Note: the PDK is modified. The flow below ran on ASAP7 with modified .lib files, in which the cells' delays, pin capacitances and power were randomly rescaled. The results are therefore not those of the original ASAP7. The other PDK files (.lef, .gds, wire RC) are unchanged.

$ cat config.mk
export PLATFORM = asap7
export DESIGN_NAME = ram_arbiter
export DESIGN_NICKNAME = d
export VERILOG_FILES = /design/src/rtl/ram_arbiter.sv
export SDC_FILE = /design/constraint.sdc
export NUM_CORES = 1
export LEC_CHECK = 0
export BC_NLDM_LIB_FILES = /design/modified/asap7sc7p5t_AO_RVT_FF_nldm_211120.lib /design/modified/asap7sc7p5t_INVBUF_RVT_FF_nldm_220122.lib /design/modified/asap7sc7p5t_OA_RVT_FF_nldm_211120.lib /design/modified/asap7sc7p5t_SIMPLE_RVT_FF_nldm_211120.lib /design/modified/asap7sc7p5t_SEQ_RVT_FF_nldm_220123.lib
export BUFFER_PORTS_ARGS = -buffer_cell BUFx2_ASAP7_75t_R
export CORE_UTILIZATION = 43
export CORNER = BC
export CTS_CLUSTER_SIZE = 20
export DETAILED_ROUTE_END_ITERATION = 10
export GPL_TIMING_DRIVEN = 0
export PLACE_DENSITY = 0.83
export RECOVER_POWER = 50
export SLEW_MARGIN = 15
export SYNTH_ARGS = -nofsm -noshare
export SYNTH_HDL_FRONTEND = slang
export SYNTH_SLANG_ARGS = --single-unit
$ cat constraint.sdc
# times in ps, capacitances in fF
create_clock -name clk -period 144 [get_ports clk]
set_input_delay 14.4 -clock clk [delete_from_list [all_inputs] [get_ports clk]]
set_output_delay 14.4 -clock clk [all_outputs]
set_load 2 [all_outputs]
$ cat src/rtl/ram_arbiter.sv
// Single-port RAM arbiter between the pipeline MEM stage and a loader/debug requester.
// Optional macro ARB_STARVE_GUARD_EN adds a starvation guard that forces a loader slot.
module ram_arbiter #(
    parameter int STARVE_LIMIT = 4
) (
    input  logic       clk,
    input  logic       rst,
    input  logic       p_valid,
    input  logic       p_we,
    input  logic [7:0] p_addr,
    input  logic [7:0] p_wdata,
    input  logic       l_req,
    input  logic       l_we,
    input  logic [7:0] l_addr,
    input  logic [7:0] l_wdata,
    output logic       l_gnt,
    output logic [7:0] l_rdata,
    output logic       l_rvalid,
    output logic       ram_we,
    output logic [7:0] ram_addr,
    output logic [7:0] ram_wdata,
    input  logic [7:0] ram_rdata,
    output logic       stall
);

    logic p_own;
    logic l_own;

`ifdef ARB_STARVE_GUARD_EN
    typedef enum logic [1:0] {
        ST_IDLE,
        ST_WAIT,
        ST_FORCE
    } state_t;

    localparam logic [2:0] LIMIT = 3'(STARVE_LIMIT);

    state_t     state_reg;
    logic [2:0] cnt_reg;
    logic       stall_reg;

    always_ff @(posedge clk or posedge rst) begin
        if (rst) begin
            state_reg <= ST_IDLE;
            cnt_reg   <= 3'd0;
            stall_reg <= 1'b0;
        end else begin
            stall_reg <= 1'b0;
            case (state_reg)
                ST_IDLE: begin
                    if (p_valid && l_req) begin
                        cnt_reg <= 3'd1;
                        // A limit of one means the very first denial already earns a slot
                        if (LIMIT == 3'd1) begin
                            state_reg <= ST_FORCE;
                            stall_reg <= 1'b1;
                        end else begin
                            state_reg <= ST_WAIT;
                        end
                    end
                end
                ST_WAIT: begin
                    if (!l_req || !p_valid) begin
                        state_reg <= ST_IDLE;
                        cnt_reg   <= 3'd0;
                    end else begin
                        cnt_reg <= cnt_reg + 3'd1;
                        if (cnt_reg + 3'd1 == LIMIT) begin
                            state_reg <= ST_FORCE;
                            stall_reg <= 1'b1;
                        end
                    end
                end
                ST_FORCE: begin
                    state_reg <= ST_IDLE;
                    cnt_reg   <= 3'd0;
                end
                default: begin
                    state_reg <= ST_IDLE;
                    cnt_reg   <= 3'd0;
                end
            endcase
        end
    end

    always_comb begin
        p_own = 1'b0;
        l_own = 1'b0;
        case (state_reg)
            ST_IDLE: begin
                p_own = p_valid;
                l_own = l_req && !p_valid;
            end
            ST_WAIT: begin
                // A dropped request in WAIT is a protocol violation: no loader grant
                p_own = p_valid;
                l_own = l_req && !p_valid;
            end
            ST_FORCE: begin
                l_own = 1'b1;
            end
            default: begin
                p_own = 1'b0;
                l_own = 1'b0;
            end
        endcase
    end

    assign stall = stall_reg && !rst;
`else
    always_comb begin
        p_own = p_valid;
        l_own = l_req && !p_valid;
    end

    assign stall = 1'b0;
`endif

    assign l_gnt = l_own && !rst;

    // RAM port follows the owner combinationally; idle or reset drives all zeros
    always_comb begin
        ram_we    = 1'b0;
        ram_addr  = 8'd0;
        ram_wdata = 8'd0;
        if (!rst) begin
            if (l_own) begin
                ram_we    = l_we;
                ram_addr  = l_addr;
                ram_wdata = l_we ? l_wdata : 8'd0;
            end else if (p_own) begin
                ram_we    = p_we;
                ram_addr  = p_addr;
                ram_wdata = p_we ? p_wdata : 8'd0;
            end
        end
    end

    always_ff @(posedge clk or posedge rst) begin
        if (rst) begin
            l_rdata  <= 8'd0;
            l_rvalid <= 1'b0;
        end else begin
            l_rvalid <= l_gnt && !l_we;
            if (l_gnt && !l_we) begin
                l_rdata <= ram_rdata;
            end
        end
    end

endmodule

$ cat asap7_excerpts/config.mk
# Excerpt of asap7/config.mk
# The design's config.mk overrides what is set with ?=.
export DONT_USE_CELLS          = *x1p*_ASAP7* *xp*_ASAP7*
export DONT_USE_CELLS          += SDF* ICG*
export IO_PLACER_H             ?= M4
export IO_PLACER_V             ?= M5
export PLACE_DENSITY ?= 0.60
export MIN_ROUTING_LAYER       ?= M2
export MIN_CLK_ROUTING_LAYER   ?= M4
export MAX_ROUTING_LAYER       ?= M7
$ cat asap7_excerpts/tech.lef
# Excerpt of asap7/lef/asap7_tech_1x_201209.lef
LAYER M2
  TYPE ROUTING ;
  DIRECTION HORIZONTAL ;
  WIDTH 0.018 ;
  PITCH 0.045 0.036 ;
END M2
LAYER M3
  TYPE ROUTING ;
  DIRECTION VERTICAL ;
  PITCH 0.036 ;
  WIDTH 0.018 ;
END M3
LAYER M4
  TYPE ROUTING ;
  DIRECTION HORIZONTAL ;
  PITCH 0.048 ;
  WIDTH 0.024 ;
END M4
LAYER M5
  TYPE ROUTING ;
  DIRECTION VERTICAL ;
  PITCH 0.048 ;
  WIDTH 0.024 ;
END M5
LAYER M6
  TYPE ROUTING ;
  DIRECTION HORIZONTAL ;
  PITCH 0.064 ;
  WIDTH 0.032 ;
END M6
LAYER M7
  TYPE ROUTING ;
  DIRECTION VERTICAL ;
  PITCH 0.064 ;
  WIDTH 0.032 ;
  TYPE ROUTING ;
  DIRECTION VERTICAL ;
END M7
# Excerpt of asap7/lef/asap7sc7p5t_28_R_1x_220121a.lef
SITE asap7sc7p5t
  CLASS CORE ;
  SIZE 0.054 BY 0.270 ;
END asap7sc7p5t
$ cat asap7_excerpts/setRC.tcl
# Excerpt of asap7/setRC.tcl
# kohm/um and fF/um, for estimates until the routed wires are extracted.
set_layer_rc -layer M2 -resistance 4.62311E-02 -capacitance 1.84542E-01
set_layer_rc -layer M3 -resistance 3.63251E-02 -capacitance 1.53955E-01
set_layer_rc -layer M4 -resistance 2.03083E-02 -capacitance 1.89434E-01
set_layer_rc -layer M5 -resistance 1.93005E-02 -capacitance 1.71593E-01
set_layer_rc -layer M6 -resistance 1.18619E-02 -capacitance 1.76146E-01
set_layer_rc -layer M7 -resistance 1.25311E-02 -capacitance 1.47030E-01
set_wire_rc -signal -resistance 3.23151E-02 -capacitance 1.73323E-01
set_wire_rc -clock -resistance 5.13971E-02 -capacitance 1.44549E-01
$ cat asap7_excerpts/modified/cells.lib
/* modified .lib (not the original values) */
/* An excerpt, not the whole library; the values are the modified ones that the flow read. It holds,
   for a selection of cell families, the type with the most total area after synthesis of run 1.
   Some cells of the worst setup path after layout of run 1 are included. Delay tables are given for
   some arcs of that path, cut to the rows and columns near its slews and loads. Of an arc's
   conditions, only those that set its delay on the path are kept. The other tables are samples, cut
   to their first index points. All files have the units and conditions of the first. Other cells,
   attributes and tables are omitted. */
/* /design/modified/asap7sc7p5t_AO_RVT_FF_nldm_211120.lib (modified) */
library (asap7sc7p5t_AO_RVT_FF_nldm_211120) {
  delay_model : table_lookup;
  capacitive_load_unit (1,ff);
  leakage_power_unit : "1pW";
  time_unit : "1ps";
  voltage_unit : "1V";
  nom_voltage : 0.77;
  lu_table_template (delay_template_7x7_x1) {
    variable_1 : input_net_transition;
    variable_2 : total_output_net_capacitance;
  }
  power_lut_template (power_template_7x7_x1) {
    variable_1 : input_transition_time;
    variable_2 : total_output_net_capacitance;
  }
  cell (AO32x1_ASAP7_75t_R) {
    area : 0.11664;
    leakage_power () {
      value : 85.1018;
    }
    pin (Y) {
      direction : output;
      function : "(A1 * A2 * A3) + (B1 * B2)";
      timing () {
        related_pin : "A1";
        timing_sense : positive_unate;
        timing_type : combinational;
        cell_rise (delay_template_7x7_x1) {
          index_1 ("5, 10, 20");
          index_2 ("0.72, 1.44, 2.88");
          values ( \
            "16.4565, 19.0828, 23.5566", \
            "17.7853, 20.4058, 24.8874", \
            "20.4568, 23.0728, 27.5614" \
          );
        }
      }
      internal_power () {
        related_pin : "B2";
        when : "(!A1 * !A2 * !A3 * B1)";
        rise_power (power_template_7x7_x1) {
          index_1 ("5, 10, 20");
          index_2 ("0.72, 1.44");
          values ( \
            "0.100198, 0.103843", \
            "0.0973465, 0.100737", \
            "0.0945575, 0.0957934" \
          );
        }
      }
    }
    pin (A1) {
      direction : input;
      capacitance : 0.533696;
    }
    pin (A2) {
      direction : input;
      capacitance : 0.450948;
    }
    pin (A3) {
      direction : input;
      capacitance : 0.49675;
    }
    pin (B1) {
      direction : input;
      capacitance : 0.466473;
    }
    pin (B2) {
      direction : input;
      capacitance : 0.425365;
    }
  }
}
/* /design/modified/asap7sc7p5t_INVBUF_RVT_FF_nldm_220122.lib (modified) */
library (asap7sc7p5t_INVBUF_RVT_FF_nldm_211120) {
  lu_table_template (delay_template_7x7_x1) {
    variable_1 : input_net_transition;
    variable_2 : total_output_net_capacitance;
  }
  cell (BUFx2_ASAP7_75t_R) {
    area : 0.0729;
    pin (Y) {
      direction : output;
      function : "A";
      timing () {
        related_pin : "A";
        timing_sense : positive_unate;
        timing_type : combinational;
        cell_rise (delay_template_7x7_x1) {
          index_1 ("5, 10, 20");
          index_2 ("1.44, 2.88, 5.76, 11.52, 23.04");
          values ( \
            "9.88141, 11.6623, 14.8201, 20.7953, 32.5416", \
            "11.0687, 12.8451, 16.0048, 21.979, 33.722", \
            "13.1729, 14.9382, 18.0899, 24.0632, 35.8145" \
          );
        }
      }
    }
    pin (A) {
      direction : input;
      capacitance : 0.54819;
    }
  }
  cell (BUFx6f_ASAP7_75t_R) {
    area : 0.1458;
    leakage_power () {
      value : 211.353;
    }
    pin (Y) {
      direction : output;
      function : "A";
      timing () {
        related_pin : "A";
        timing_sense : positive_unate;
        timing_type : combinational;
        cell_fall (delay_template_7x7_x1) {
          index_1 ("5, 10, 20");
          index_2 ("2.88, 5.76, 11.52");
          values ( \
            "8.97982, 10.2356, 12.3459", \
            "10.2911, 11.5378, 13.6637", \
            "12.6593, 13.9252, 16.0122" \
          );
        }
      }
    }
    pin (A) {
      direction : input;
      capacitance : 1.2665;
    }
  }
  cell (INVx1_ASAP7_75t_R) {
    area : 0.04374;
    leakage_power () {
      value : 37.1825;
    }
    pin (Y) {
      direction : output;
      function : "!A";
      timing () {
        related_pin : "A";
        timing_sense : negative_unate;
        timing_type : combinational;
        cell_rise (delay_template_7x7_x1) {
          index_1 ("5, 10");
          index_2 ("0.72, 1.44, 2.88");
          values ( \
            "4.94214, 6.82132, 10.5011", \
            "6.34855, 8.42151, 12.0847" \
          );
        }
      }
    }
    pin (A) {
      direction : input;
      capacitance : 0.909342;
    }
  }
}
/* /design/modified/asap7sc7p5t_OA_RVT_FF_nldm_211120.lib (modified) */
library (asap7sc7p5t_OA_RVT_FF_nldm_211120) {
  lu_table_template (delay_template_7x7_x1) {
    variable_1 : input_net_transition;
    variable_2 : total_output_net_capacitance;
  }
  power_lut_template (power_template_7x7_x1) {
    variable_1 : input_transition_time;
    variable_2 : total_output_net_capacitance;
  }
  cell (OA21x2_ASAP7_75t_R) {
    area : 0.10206;
    leakage_power () {
      value : 112.473;
    }
    pin (Y) {
      direction : output;
      function : "(A1 * B) + (A2 * B)";
      timing () {
        related_pin : "B";
        timing_sense : positive_unate;
        timing_type : combinational;
        when : "(A1 * !A2)";
        cell_rise (delay_template_7x7_x1) {
          index_1 ("20, 40, 80, 160");
          index_2 ("1.44, 2.88");
          values ( \
            "17.0384, 19.3296", \
            "19.5417, 21.8926", \
            "23.1445, 25.5427", \
            "27.9451, 30.497" \
          );
        }
      }
      internal_power () {
        related_pin : "B";
        when : "(!A1 * A2)";
        rise_power (power_template_7x7_x1) {
          index_1 ("5, 10");
          index_2 ("1.44, 2.88");
          values ( \
            "0.247632, 0.259092", \
            "0.240903, 0.251602" \
          );
        }
      }
    }
    pin (A1) {
      direction : input;
      capacitance : 0.878067;
    }
    pin (A2) {
      direction : input;
      capacitance : 0.920856;
    }
    pin (B) {
      direction : input;
      capacitance : 0.903576;
    }
  }
}
/* /design/modified/asap7sc7p5t_SIMPLE_RVT_FF_nldm_211120.lib (modified) */
library (asap7sc7p5t_SIMPLE_RVT_FF_nldm_250407) {
  lu_table_template (delay_template_7x7) {
    variable_1 : input_net_transition;
    variable_2 : total_output_net_capacitance;
  }
  cell (AND4x1_ASAP7_75t_R) {
    area : 0.10206;
    cell_leakage_power : 67.5424;
    leakage_power () {
      value : 67.5424;
    }
    pin (Y) {
      direction : output;
      function : "(A * B * C * D)";
      timing () {
        related_pin : "A";
        timing_sense : positive_unate;
        timing_type : combinational;
        cell_rise (delay_template_7x7) {
          index_1 ("5, 10, 20");
          index_2 ("0.72, 1.44");
          values ( \
            "14.8468, 17.0973", \
            "15.7497, 17.9992", \
            "17.7708, 20.0101" \
          );
        }
      }
    }
    pin (A) {
      direction : input;
      capacitance : 0.835139;
    }
    pin (B) {
      direction : input;
      capacitance : 0.779601;
    }
    pin (C) {
      direction : input;
      capacitance : 0.777381;
    }
    pin (D) {
      direction : input;
      capacitance : 0.800171;
    }
  }
  cell (OR5x1_ASAP7_75t_R) {
    area : 0.11664;
    cell_leakage_power : 42.3513;
    leakage_power () {
      value : 42.3513;
    }
    pin (Y) {
      direction : output;
      function : "(A) + (B) + (C) + (D) + (E)";
      timing () {
        related_pin : "A";
        timing_sense : positive_unate;
        timing_type : combinational;
        cell_rise (delay_template_7x7) {
          index_1 ("5, 10");
          index_2 ("0.72, 1.44");
          values ( \
            "9.35697, 11.0287", \
            "10.5426, 12.2142" \
          );
        }
      }
    }
    pin (A) {
      direction : input;
      capacitance : 0.629747;
    }
    pin (B) {
      direction : input;
      capacitance : 0.579951;
    }
    pin (C) {
      direction : input;
      capacitance : 0.577726;
    }
    pin (D) {
      direction : input;
      capacitance : 0.578177;
    }
    pin (E) {
      direction : input;
      capacitance : 0.62343;
    }
  }
  cell (TIEHIx1_ASAP7_75t_R) {
    area : 0.04374;
    cell_leakage_power : 1.21078;
    leakage_power () {
      value : 1.21078;
    }
    pin (H) {
      direction : output;
      function : "1";
    }
  }
}
/* /design/modified/asap7sc7p5t_SEQ_RVT_FF_nldm_220123.lib (modified) */
library (asap7sc7p5t_SEQ_RVT_FF_nldm_220123) {
  lu_table_template (delay_template_7x7) {
    variable_1 : input_net_transition;
    variable_2 : total_output_net_capacitance;
  }
  power_lut_template (passive_power_template_7x1) {
    variable_1 : input_transition_time;
  }
  cell (DFFASRHQNx1_ASAP7_75t_R) {
    area : 0.37908;
    leakage_power () {
      value : 158.257;
    }
    pin (QN) {
      direction : output;
      function : "IQN";
      timing () {
        related_pin : "CLK";
        timing_sense : non_unate;
        timing_type : rising_edge;
        cell_rise (delay_template_7x7) {
          index_1 ("5, 10, 20");
          index_2 ("0.72, 1.44");
          values ( \
            "41.0077, 44.9281", \
            "42.6895, 46.6211", \
            "45.6951, 49.6272" \
          );
        }
      }
    }
    pin (CLK) {
      direction : input;
      capacitance : 0.69435;
      internal_power () {
        when : "(!D * !RESETN * !SETN * !QN)";
        rise_power (passive_power_template_7x1) {
          index_1 ("5, 10");
          values ( \
            "0.31443, 0.30988" \
          );
        }
      }
    }
    pin (D) {
      direction : input;
      capacitance : 0.860332;
    }
    pin (RESETN) {
      direction : input;
      capacitance : 1.10801;
    }
    pin (SETN) {
      direction : input;
      capacitance : 1.60695;
    }
    ff (IQN,IQNN) {
      clear : "!SETN";
      clocked_on : "CLK";
      next_state : "!D";
      preset : "!RESETN";
    }
  }
}
The following results are with the modified .lib, not the original.
The excerpt's cells in the synthesized netlist of run 1.
Instances and area: DFFASRHQNx1 (count 9, total area 3.412 sq um); OA21x2 (count 17, total area 1.735 sq um); AO32x1 (count 8, total area 0.933 sq um); OR5x1 (count 8, total area 0.933 sq um); AND4x1 (count 9, total area 0.919 sq um); BUFx6f (count 4, total area 0.583 sq um); BUFx2 (count 7, total area 0.510 sq um); INVx1 (count 11, total area 0.481 sq um); TIEHIx1 (count 1, total area 0.044 sq um); other types (7) (count 17, total area 1.604 sq um); all cells (count 91, total area 11.154 sq um).

Cell delays on the worst setup path of the routed design of run 1. Loads are pin plus wire capacitance. Wire resistance can move a delay away from a plain table lookup.

Kind: input-to-output. Arrival at the input port: 14.4 ps.

Arcs: BUFx6f (timing arc A to Y, transitions fall to fall, wire delay to the input 0.1 ps, slew at the input 0.2 ps, load 6.74 fF, arc delay 9.0 ps); INVx1 (timing arc A to Y, transitions fall to rise, wire delay to the input 0.4 ps, slew at the input 7.6 ps, load 1.52 fF, arc delay 7.8 ps); BUFx2 (timing arc A to Y, transitions rise to rise, wire delay to the input 0.1 ps, slew at the input 10.9 ps, load 5.95 fF, arc delay 16.2 ps); BUFx2 (timing arc A to Y, transitions rise to rise, wire delay to the input 0.1 ps, slew at the input 16.4 ps, load 20.46 fF, arc delay 30.6 ps); OA21x2 (timing arc B to Y, transitions rise to rise, wire delay to the input 2.8 ps, slew at the input 53.4 ps, load 0.67 fF, arc delay 19.5 ps); BUFx2 (timing arc A to Y, transitions rise to rise, wire delay to the input 0.1 ps, slew at the input 6.5 ps, load 2.46 fF, arc delay 11.4 ps).

Arrival: 112.8 ps. Required time: 129.6 ps. Path slack: 16.8 ps.

The following results are with the modified .lib, not the original.
==> flow_summary_export.csv, run 1 <==
group,metric,value,unit
status,status,"complete, no violations",
floorplanning,core,24.41,sq um
floorplanning,die_h,7.093,um
timing,rsz0062_at_grt,"no",
drt,vias,1243,
floorplanning,die_x,7.093,um
drt,wl_m2,101,um
synth,synth_simple_gate_area_share,25.23,%
synth,syn_avg_cell_area,0.1226,sq um
critical_path,cpPeakStageDelay,31,ps
critical_path,cpMaxStageDelayCell,"BUFx2",
synth,yosys_warnings,1,
critical_path,critPathBufInv,5,
clock_tree,cts.sinks,9,
grt,grtUsageTotal,8.162,%
clock_tree,numCtsBuffers,3,
cells_and_area,area_growth,58.30,%
critical_path,path_cells,"BUFx6f, INVx1, BUFx2, BUFx2, OA21x2, BUFx2",
drt,wire_per_inst,1.614,um
cells_and_area,final_net_count,218,
cells_and_area,layout-drive-gt1-share,61.40,%
critical_path,cp_common_cell,"BUFx2",
grt,grt_max_degree,19,
timing,timing.fmax,7.859,GHz
drt,totalWireLength,334,um
critical_path,cp_data_required_time,130,ps
clock_tree,cts_buffer_depth,2,
power_and_ir_drop,power_density,20220,nW/um^2
clock_tree,cts_hold_buf,0,
critical_path,critPathMaxFanout,18,
synth,synth_area,11.15,sq um
floorplanning,num_rows,18,
floorplanning,ios,74,
cells_and_area,seqCellArea,3.412,sq um
clock_tree,cts_setup_buffers,0,
critical_path,cp_top_family,"buffers and inverters",
critical_path,crit_path_start_kind,"primary input",
cells_and_area,instances_no_fill,207,
floorplanning,die_area,50.31,sq um
cells_and_area,utilization,72.34,%
drt,antenna_left,0,
floorplanning,initial_core_util,45.70,%
critical_path,end_kind,"output port",
cells_and_area,num_antenna_cells,0,
timing,setup_tns,0,ps
clock_tree,cts_tree,"built",
critical_path,arrival,113,ps
timing,worst_slew_pin_slew,54.15,ps
timing,fin_crit_sh,88.36,%
synth,synth_xor_area_share,0,%
grt,grt-ovfl-total,0,
place,place.gp.congestion,0.5980,
timing,hold_violations,0,
drt,drtIter0Drc,19,
timing,fin_crit,127.2,ps
timing,slew_viol_final,0,
timing,slew_headroom,83.08,%
cells_and_area,multiInputGateArea,5.482,sq um
place,io_buffers,68,
clock_tree,root_buffer,"BUFx2",
place,dp_cells,203,
synth,synth_largest_area_cell,"DFFASRHQNx1",
synth,synth_seq_area_share,30.59,%
synth,synthTopCellsByArea,"DFFASRHQNx1 (31%), OA21x2 (16%), AO32x1 (8.4%)",
critical_path,path_class,"primary input to output port",
synth,synth_fa_ha_area_share,0,%
drt,route.m3.wl,150,um
synth,synth_cell_types,16,
clock_tree,cts.htree.levels,1,
grt,grt_pass1_vias,1260,
cells_and_area,nFillCells,154,
drt,drt-pass1-iter-count,3,
clock_tree,clk_latency,22,ps
timing,skew,0,ps
power_and_ir_drop,irDropWorstVdd,9.192,mV
synth,synth_compound_area_share,23.92,%
power_and_ir_drop,power_leakage,8.478,nW
drt,drc,0,
drt,wl_m4,44,um
synth,synth_top_area_share,30.59,%
timing,finalSetupViolCount,0,
run,cap_violations,0,
drt,vias_per_cell,6.005,
synth,ys_ff_latch,9,
synth,synth_cells,91,
power_and_ir_drop,finalPower,0.0003571,W
place,hpwl,286.3,um
grt,grt_first_pass_wirelength,518,um
synth,synth_comb_area_leader,"simple AND/OR/NAND/NOR gates",
hold_path,min_path_type,"primary input to flop",
clock_tree,postCtsResizedCells,0,
clock_tree,clkTransAtPathRegs,13,ps
-- stage by stage --
step	setup WS (ps)	hold WS, ps	instance area, sq um
2_1_floorplan	42.00	32.94	11.50
3_3_place_gp	27.98	40.67	17.51
3_5_place_dp	26.56	41.48	17.51
4_1_cts	26.51	15.72	17.85
5_1_grt	13.48	14.89	17.66
6_report	16.76	16.03	17.66
-- placed cells by master (no fill, tap or decap), drive strengths merged, types with 8 or more instances in the layout --
master,netlist,routed
BUF,14,86
OR5,8,8
AO32,8,8
DFFASRHQN,9,9
AND3,10,10
TIEHI,1,9
AND4,9,9
INV,13,13
OA21,17,17
-- registers in the layout (all words and copies together) (netlist names) --
register / count
l_rvalid: 1
l_rdata: 8
-- synthesized netlist by cell type (all sizes together) --
| library cell | count |
|---|---|
| OA21 | 17 |
| OR5 | 8 |
| DFFASRHQN | 9 |
| TIELO | 1 |
| AND4 | 9 |
| BUF | 14 |
| AO32 | 8 |
| TIEHI | 1 |
| AND3 | 10 |
| AND2 | 1 |
| INV | 13 |
-- worst min-delay path, delay by kind of cell --
kind	cells	cell delay, ps
AND/OR/NAND/NOR	1	19
AO/OA/AOI/OAI	1	11
buffers and inverters	1	8
-- cells by family after synthesis --
kind of cell           count (synthesis)
AOI/OAI and AO/OA                     25
buffers and inverters                 27
and+or+nand+nor                       28
other                                  2
DFF                                    9
-- routing by layer --
layer  global-route usage, %  up-vias  share of wire (%)
M7                         0        -                  0
M6                         0        0                  0
M5                     5.461        0                 11
M4                     5.175       41                 13
M3                     16.09      103                 45
M2                     13.68      613                 30
M1                         -      486                  -
-- report_power, final --
group          switching [W]  internal (W)
sequential        0.00000698      0.000101
clock              0.0000401     0.0000456
combinational      0.0000817     0.0000823
total               0.000129      0.000228
-- final cells by class --
type / instances / share of cell area (%)
plain buffers: 14 / 7.762
clock buffers: 4 / 1.899
inverters: 13 / 3.468
multi-input cells: 53 / 31.05
flip-flops and latches: 9 / 19.32
well taps: 36 / 5.945
tie cells: 10 / 2.477
repair buffers: 68 / 28.08
-- worst paths after layout --
check	depth (start not counted)	slack (ps)	from	to
min	3	16	ram_rdata[5]	l_rdata[5]
min reg2reg	2	53	l_rdata[1]	l_rdata[1]
max reg2reg	2	57	l_rdata[3]	l_rdata[3]
max in group asynchronous	4	102	rst	l_rvalid
max	6	17	rst	ram_we
min in group asynchronous	4	27	rst	l_rdata[6]
Power figures use the tool's default switching activity.
==> inputs of run 2 (changes only) <==
- ABC_AREA: default -> 1
- CORE_ASPECT_RATIO: default -> 1.75
- CORE_UTILIZATION: 43 -> 46
- PLACE_DENSITY: 0.83 -> 0.84
The following results are with the modified .lib, not the original.
==> flow_summary_export.csv, run 2 <==
group,metric,value,unit
synth,synth_comb_area_leader,"simple AND/OR/NAND/NOR gates",
clock_tree,clkTransAtPathRegs,12,ps
status,status,"complete, no violations",
synth,synth_largest_area_cell,"DFFASRHQNx1",
grt,grt-ovfl-total,0,
critical_path,cpPeakStageDelay,19,ps
synth,synth_top_area_share,26.47,%
grt,grt_first_pass_wirelength,580,um
power_and_ir_drop,finalPower,0.0003704,W
floorplanning,core,26.61,sq um
timing,rsz0062_at_grt,"no",
timing,worst_slew_pin_slew,50.58,ps
critical_path,r2r_slack,55,ps
critical_path,crit_path_start_kind,"primary input",
cells_and_area,top_regs,"l_rdata x8, l_rvalid x1",
drt,wire_per_inst,1.442,um
place,io_buffers,70,
clock_tree,cts.htree.levels,1,
critical_path,cp-startpoint,"l_req",
critical_path,cpMaxStageDelayCell,"NOR3x2",
cells_and_area,final_net_count,246,
clock_tree,root_buffer,"BUFx2",
timing,slew_headroom,84.19,%
cells_and_area,layout_common_cells,"BUFx2 (78), INVx1 (25), AOI21x1 (16)",
critical_path,critPathMaxFanout,10,
timing,fin_crit,117.2,ps
timing,slew_viol_final,0,
clock_tree,cts_setup_buffers,0,
clock_tree,postCtsResizedCells,0,
floorplanning,die_h,9.002,um
timing,setup_tns,0,ps
clock_tree,numCtsBuffers,3,
grt,grtUsageTotal,8.467,%
place,place.gp.congestion,0.5325,
drt,drt-pass1-iter-count,2,
floorplanning,initial_core_util,48.44,%
timing,hold_violations,0,
floorplanning,num_rows,25,
synth,synth_fa_ha_area_share,0,%
hold_path,holdPathStages,4,
drt,vias_per_cell,5.189,
critical_path,reg2reg_to,"l_rdata[7]",
synth,synth_seq_area_share,26.47,%
synth,synth_cells,117,
drt,drtIter0Drc,28,
floorplanning,ios,74,
drt,antenna_left,0,
grt,grt_max_degree,19,
critical_path,arrival,103,ps
clock_tree,cts_tree,"built",
critical_path,path_class,"primary input to output port",
synth,yosys_most_used_dff,"DFFASRHQNx1",
run,cap_violations,0,
synth,synthTopCellsByArea,"DFFASRHQNx1 (26%), AOI21x1 (14%), INVx1 (8.5%)",
drt,vias,1292,
floorplanning,die_area,54.02,sq um
synth,syn_avg_cell_area,0.1102,sq um
hold_path,min_path_type,"primary input to flop",
critical_path,cp_common_cell,"BUFx2",
grt,grt_pass1_vias,1408,
critical_path,cp_data_required_time,130,ps
synth,synth_compound_area_share,20.59,%
critical_path,r2r_cells,3,
place,hpwl,315.3,um
cells_and_area,area_growth,56.11,%
timing,fin_crit_sh,81.42,%
clock_tree,cts_buffer_depth,2,
clock_tree,cts.sinks,9,
drt,drc,0,
cells_and_area,num_antenna_cells,0,
synth,async_flop_share,100.0,%
synth,yosys_warnings,1,
timing,skew,0,ps
cells_and_area,top_register,"l_rdata",
clock_tree,clk_latency,22,ps
power_and_ir_drop,power_density,18410,nW/um^2
power_and_ir_drop,power_leakage,9.394,nW
hold_path,min_to,"l_rdata[2]",
synth,ys_ff_latch,9,
critical_path,end_kind,"output port",
timing,finalSetupViolCount,0,
cells_and_area,utilization,75.62,%
cells_and_area,final_common_cell,"BUFx2",
critical_path,timing.rr.start,"l_rdata[7]",
synth,yosysMostFrequentCell,"INVx1",
synth,synth_xor_area_share,0,%
synth,synth_cell_types,22,
drt,totalWireLength,359,um
critical_path,path_cells,"BUFx2, INVx4, NOR3x2, BUFx6f, AO21x1, BUFx2",
floorplanning,die_x,6.001,um
cells_and_area,largest_reg_flops,8,
power_and_ir_drop,irDropWorstVdd,6.175,mV
clock_tree,cts_hold_buf,0,
timing,timing.fmax,8.529,GHz
synth,synth_simple_gate_area_share,34.84,%
synth,synth_area,12.89,sq um
hold_path,min_from,"ram_rdata[2]",
cells_and_area,layout-drive-gt1-share,45.23,%
synth,synth_common_cells,"INVx1 (25), AOI21x1 (16), AND3x1 (9), AO21x1 (9), DFFASRHQNx1 (9)",
## run 2: cell types whose count changed in the layout (fill, tap and decap cells not counted), sizes merged, moves of 9 or more
cell	previous run	this run
AO21	0	9
AOI21	0	16
OA21	17	0
INV	13	28
NOR2	0	9
## run 2: where the power goes
part / switching [W] / internal [W]
Combinational: 0.000103 / 0.0000758
Clock: 0.0000392 / 0.0000456
Sequential: 0.00000673 / 0.000101
Total: 0.000149 / 0.000222
## run 2: logic make-up (layout without fill, tap and decap cells)
group | Yosys count | count (layout)
AO/OA/AOI/OAI | 25 | 25
buffers and inverters | 36 | 110
flip-flops | 9 | 9
other | 2 | 10
AND/OR/NAND/NOR | 45 | 45
## run 2: critical path: cells and delay by family
family	cells	cell delay, ps
simple gates	1	19
buf+inv	4	51
compound gates	1	15
## run 2: cell type report
class	count	area, sq um
repair buffers	70	5.103
fillers	164	6.488
tie cells	10	0.4374
inverters	28	1.341
plain buffers	8	0.8894
multi-input cells	70	7.144
clock buffers	4	0.3353
flip-flops and latches	9	3.412
well taps	50	1.458
## run 2: worst max path at each step
stage,endpoint,slack [ps],cells past startpoint
6_report,ram_addr[1],27,6
5_1_grt,ram_addr[6],23,6
4_1_cts,ram_addr[1],28,6
3_5_place_dp,ram_addr[1],28,6
3_3_place_gp,ram_addr[2],29,6
2_1_floorplan,ram_we,50,4
## run 2: per-stage QoR
step | hold WS (ps) | area (sq um) | cells | worst slack, ps
finish | 13.28 | 20.12 | 249 | 26.75
floorplan | 28.45 | 13.24 | 125 | 50.01
CTS | 5.884 | 20.14 | 249 | 27.53
global placement | 34.94 | 19.80 | 245 | 28.51
global route | 12.86 | 20.12 | 249 | 23.33
detailed placement | 35.48 | 19.80 | 245 | 27.59
## run 2: layer usage
layer | routed length (um) | GRT usage [%] | share of wire, %
M5 | 42 | 6.155 | 12
M7 | 0 | 0 | 0
M6 | 0 | 0 | 0
M3 | 178 | 18.19 | 50
M2 | 96 | 12.96 | 27
M4 | 40 | 3.936 | 11
==> inputs of run 3 (changes only) <==
- CORE_UTILIZATION: 46 -> 42
- PLACE_DENSITY: 0.84 -> 0.78
- clock period: 144 -> 120 ps (I/O delays scaled with it)
The following results are with the modified .lib, not the original.
==> flow_summary_export.csv, run 3 (synthesis results as in run 2) <==
group,metric,value,unit
timing,fin_crit,111.5,ps
cells_and_area,area_growth,56.56,%
drt,wire_per_inst,1.394,um
clock_tree,cts.sinks,9,
cells_and_area,largest_reg_flops,8,
clock_tree,root_buffer,"BUFx2",
power_and_ir_drop,power_leakage,9.394,nW
timing,slew_headroom,84.31,%
timing,setup_tns,0,ps
floorplanning,die_area,57.71,sq um
timing,hold_violations,0,
critical_path,timing.rr.start,"l_rdata[7]",
cells_and_area,layout_common_cells,"BUFx2 (78), INVx1 (25), AOI21x1 (16)",
clock_tree,cts.htree.levels,1,
drt,antenna_left,0,
clock_tree,clk_latency,22,ps
cells_and_area,nFillCells,179,
drt,wl_m4,44,um
cells_and_area,seqCellArea,3.412,sq um
critical_path,cp_data_required_time,108,ps
grt,grt_pass1_vias,1305,
place,dp_cells,247,
cells_and_area,top_regs,"l_rdata x8, l_rvalid x1",
clock_tree,cts_setup_buffers,0,
clock_tree,postCtsResizedCells,0,
floorplanning,initial_core_util,44.16,%
floorplanning,die_h,9.327,um
cells_and_area,top_register,"l_rdata",
place,dpl_cell_area,19.86,sq um
floorplanning,num_rows,26,
cells_and_area,fin_area,20.18,sq um
critical_path,cpMaxStageDelayCell,"NOR3x2",
drt,drtIter0Drc,5,
critical_path,path_class,"primary input to output port",
clock_tree,numCtsBuffers,3,
cells_and_area,num_antenna_cells,0,
cells_and_area,instances_no_fill,251,
status,status,"complete, no violations",
drt,drt-pass1-iter-count,3,
critical_path,arrival,100,ps
floorplanning,die_x,6.187,um
timing,rsz0062_at_grt,"no",
drt,totalWireLength,350,um
drt,vias_per_cell,5.088,
drt,vias,1277,
cells_and_area,multiInputGateArea,7.144,sq um
timing,slew_viol_final,0,
cells_and_area,layout-drive-gt1-share,45.23,%
critical_path,cp_common_cell,"BUFx2",
critical_path,end_kind,"output port",
critical_path,critPathMaxFanout,10,
critical_path,cpPeakStageDelay,19,ps
place,hpwl,309.7,um
hold_path,min_path_type,"primary input to asynchronous set/reset pin",
timing,finalSetupViolCount,0,
clock_tree,cts_hold_buf,0,
grt,grt_max_degree,19,
clock_tree,clkTransAtPathRegs,12,ps
timing,worst_slew_pin_slew,50.20,ps
run,cap_violations,0,
grt,grtUsageTotal,7.809,%
clock_tree,cts_buffer_depth,2,
cells_and_area,utilization,69.13,%
timing,skew,0,ps
critical_path,crit_path_start_kind,"primary input",
drt,wl_m2,98,um
cells_and_area,final_common_cell,"BUFx2",
clock_tree,cts_tree,"built",
critical_path,path_cells,"BUFx2, INVx4, NOR3x2, BUFx6f, AO21x1, BUFx2",
cells_and_area,final_net_count,246,
floorplanning,core,29.19,sq um
critical_path,cp-startpoint,"l_req",
critical_path,cp_top_family,"buffers and inverters",
power_and_ir_drop,irDropWorstVdd,6.818,mV
grt,grt_first_pass_wirelength,568,um
floorplanning,ios,74,
drt,route.m3.wl,171,um
timing,fin_crit_sh,92.95,%
critical_path,critPathBufInv,4,
drt,drc,0,
place,place.gp.congestion,0.5296,
timing,timing.fmax,8.966,GHz
power_and_ir_drop,power_density,22010,nW/um^2
grt,grt-ovfl-total,0,
place,io_buffers,70,
run 3: cell counts in the layout (fill, tap and decap cells not counted):
No cell type changed its count.
run 3: cell type report:
type                            instances  share of cell area (%)
Tie cell                               10                   2.168
Inverter                               28                   6.647
Clock buffer                            4                   1.662
Sequential cell                         9                   16.91
Tap cell                               52                   7.514
Timing Repair Buffer                   70                   25.29
Multi-Input combinational cell         70                   35.40
Buffer                                  8                   4.408
run 3: tightest hold or removal path, cell delays in order:
cell and delay, ps:
BUFx12f 9, INVx5 7, BUFx2 26
run 3: final timing paths:
check / slack, ps / depth (start not counted) / end
worst max-delay path: 8 / 6 / ram_addr[5]
worst min-delay path: 10 / 3 / l_rvalid
worst max register to register: 31 / 3 / l_rdata[7]
worst min register to register: 51 / 3 / l_rdata[4]
max in group asynchronous: 94 / 3 / l_rdata[3]
min in group clk: 11 / 4 / l_rdata[1]
run 3: through the flow:
stage / power (W) / hold slack, ps / setup slack [ps]
detailed placement: 0.0003460 / 33.33 / 8.356
floorplan: 0.0002669 / 26.05 / 28.47
finish: 0.0004442 / 9.618 / 8.465
CTS: 0.0004475 / 3.527 / 8.410
global placement: 0.0003429 / 32.81 / 9.057
global route: 0.0004597 / 10.64 / 4.994
run 3: where the power goes:
group	total (W)	internal (W)	switching, W
sequential	0.000129	0.000121	0.00000820
clock	0.000102	0.0000547	0.0000476
combinational	0.000213	0.0000909	0.000122
run 3: layer usage:
layer	global-route usage (%)	vias to the layer above
M1	-	532
M2	12.92	614
M3	15.70	89
M4	4.267	40
M5	5.339	2
M6	0	0
M7	0	-
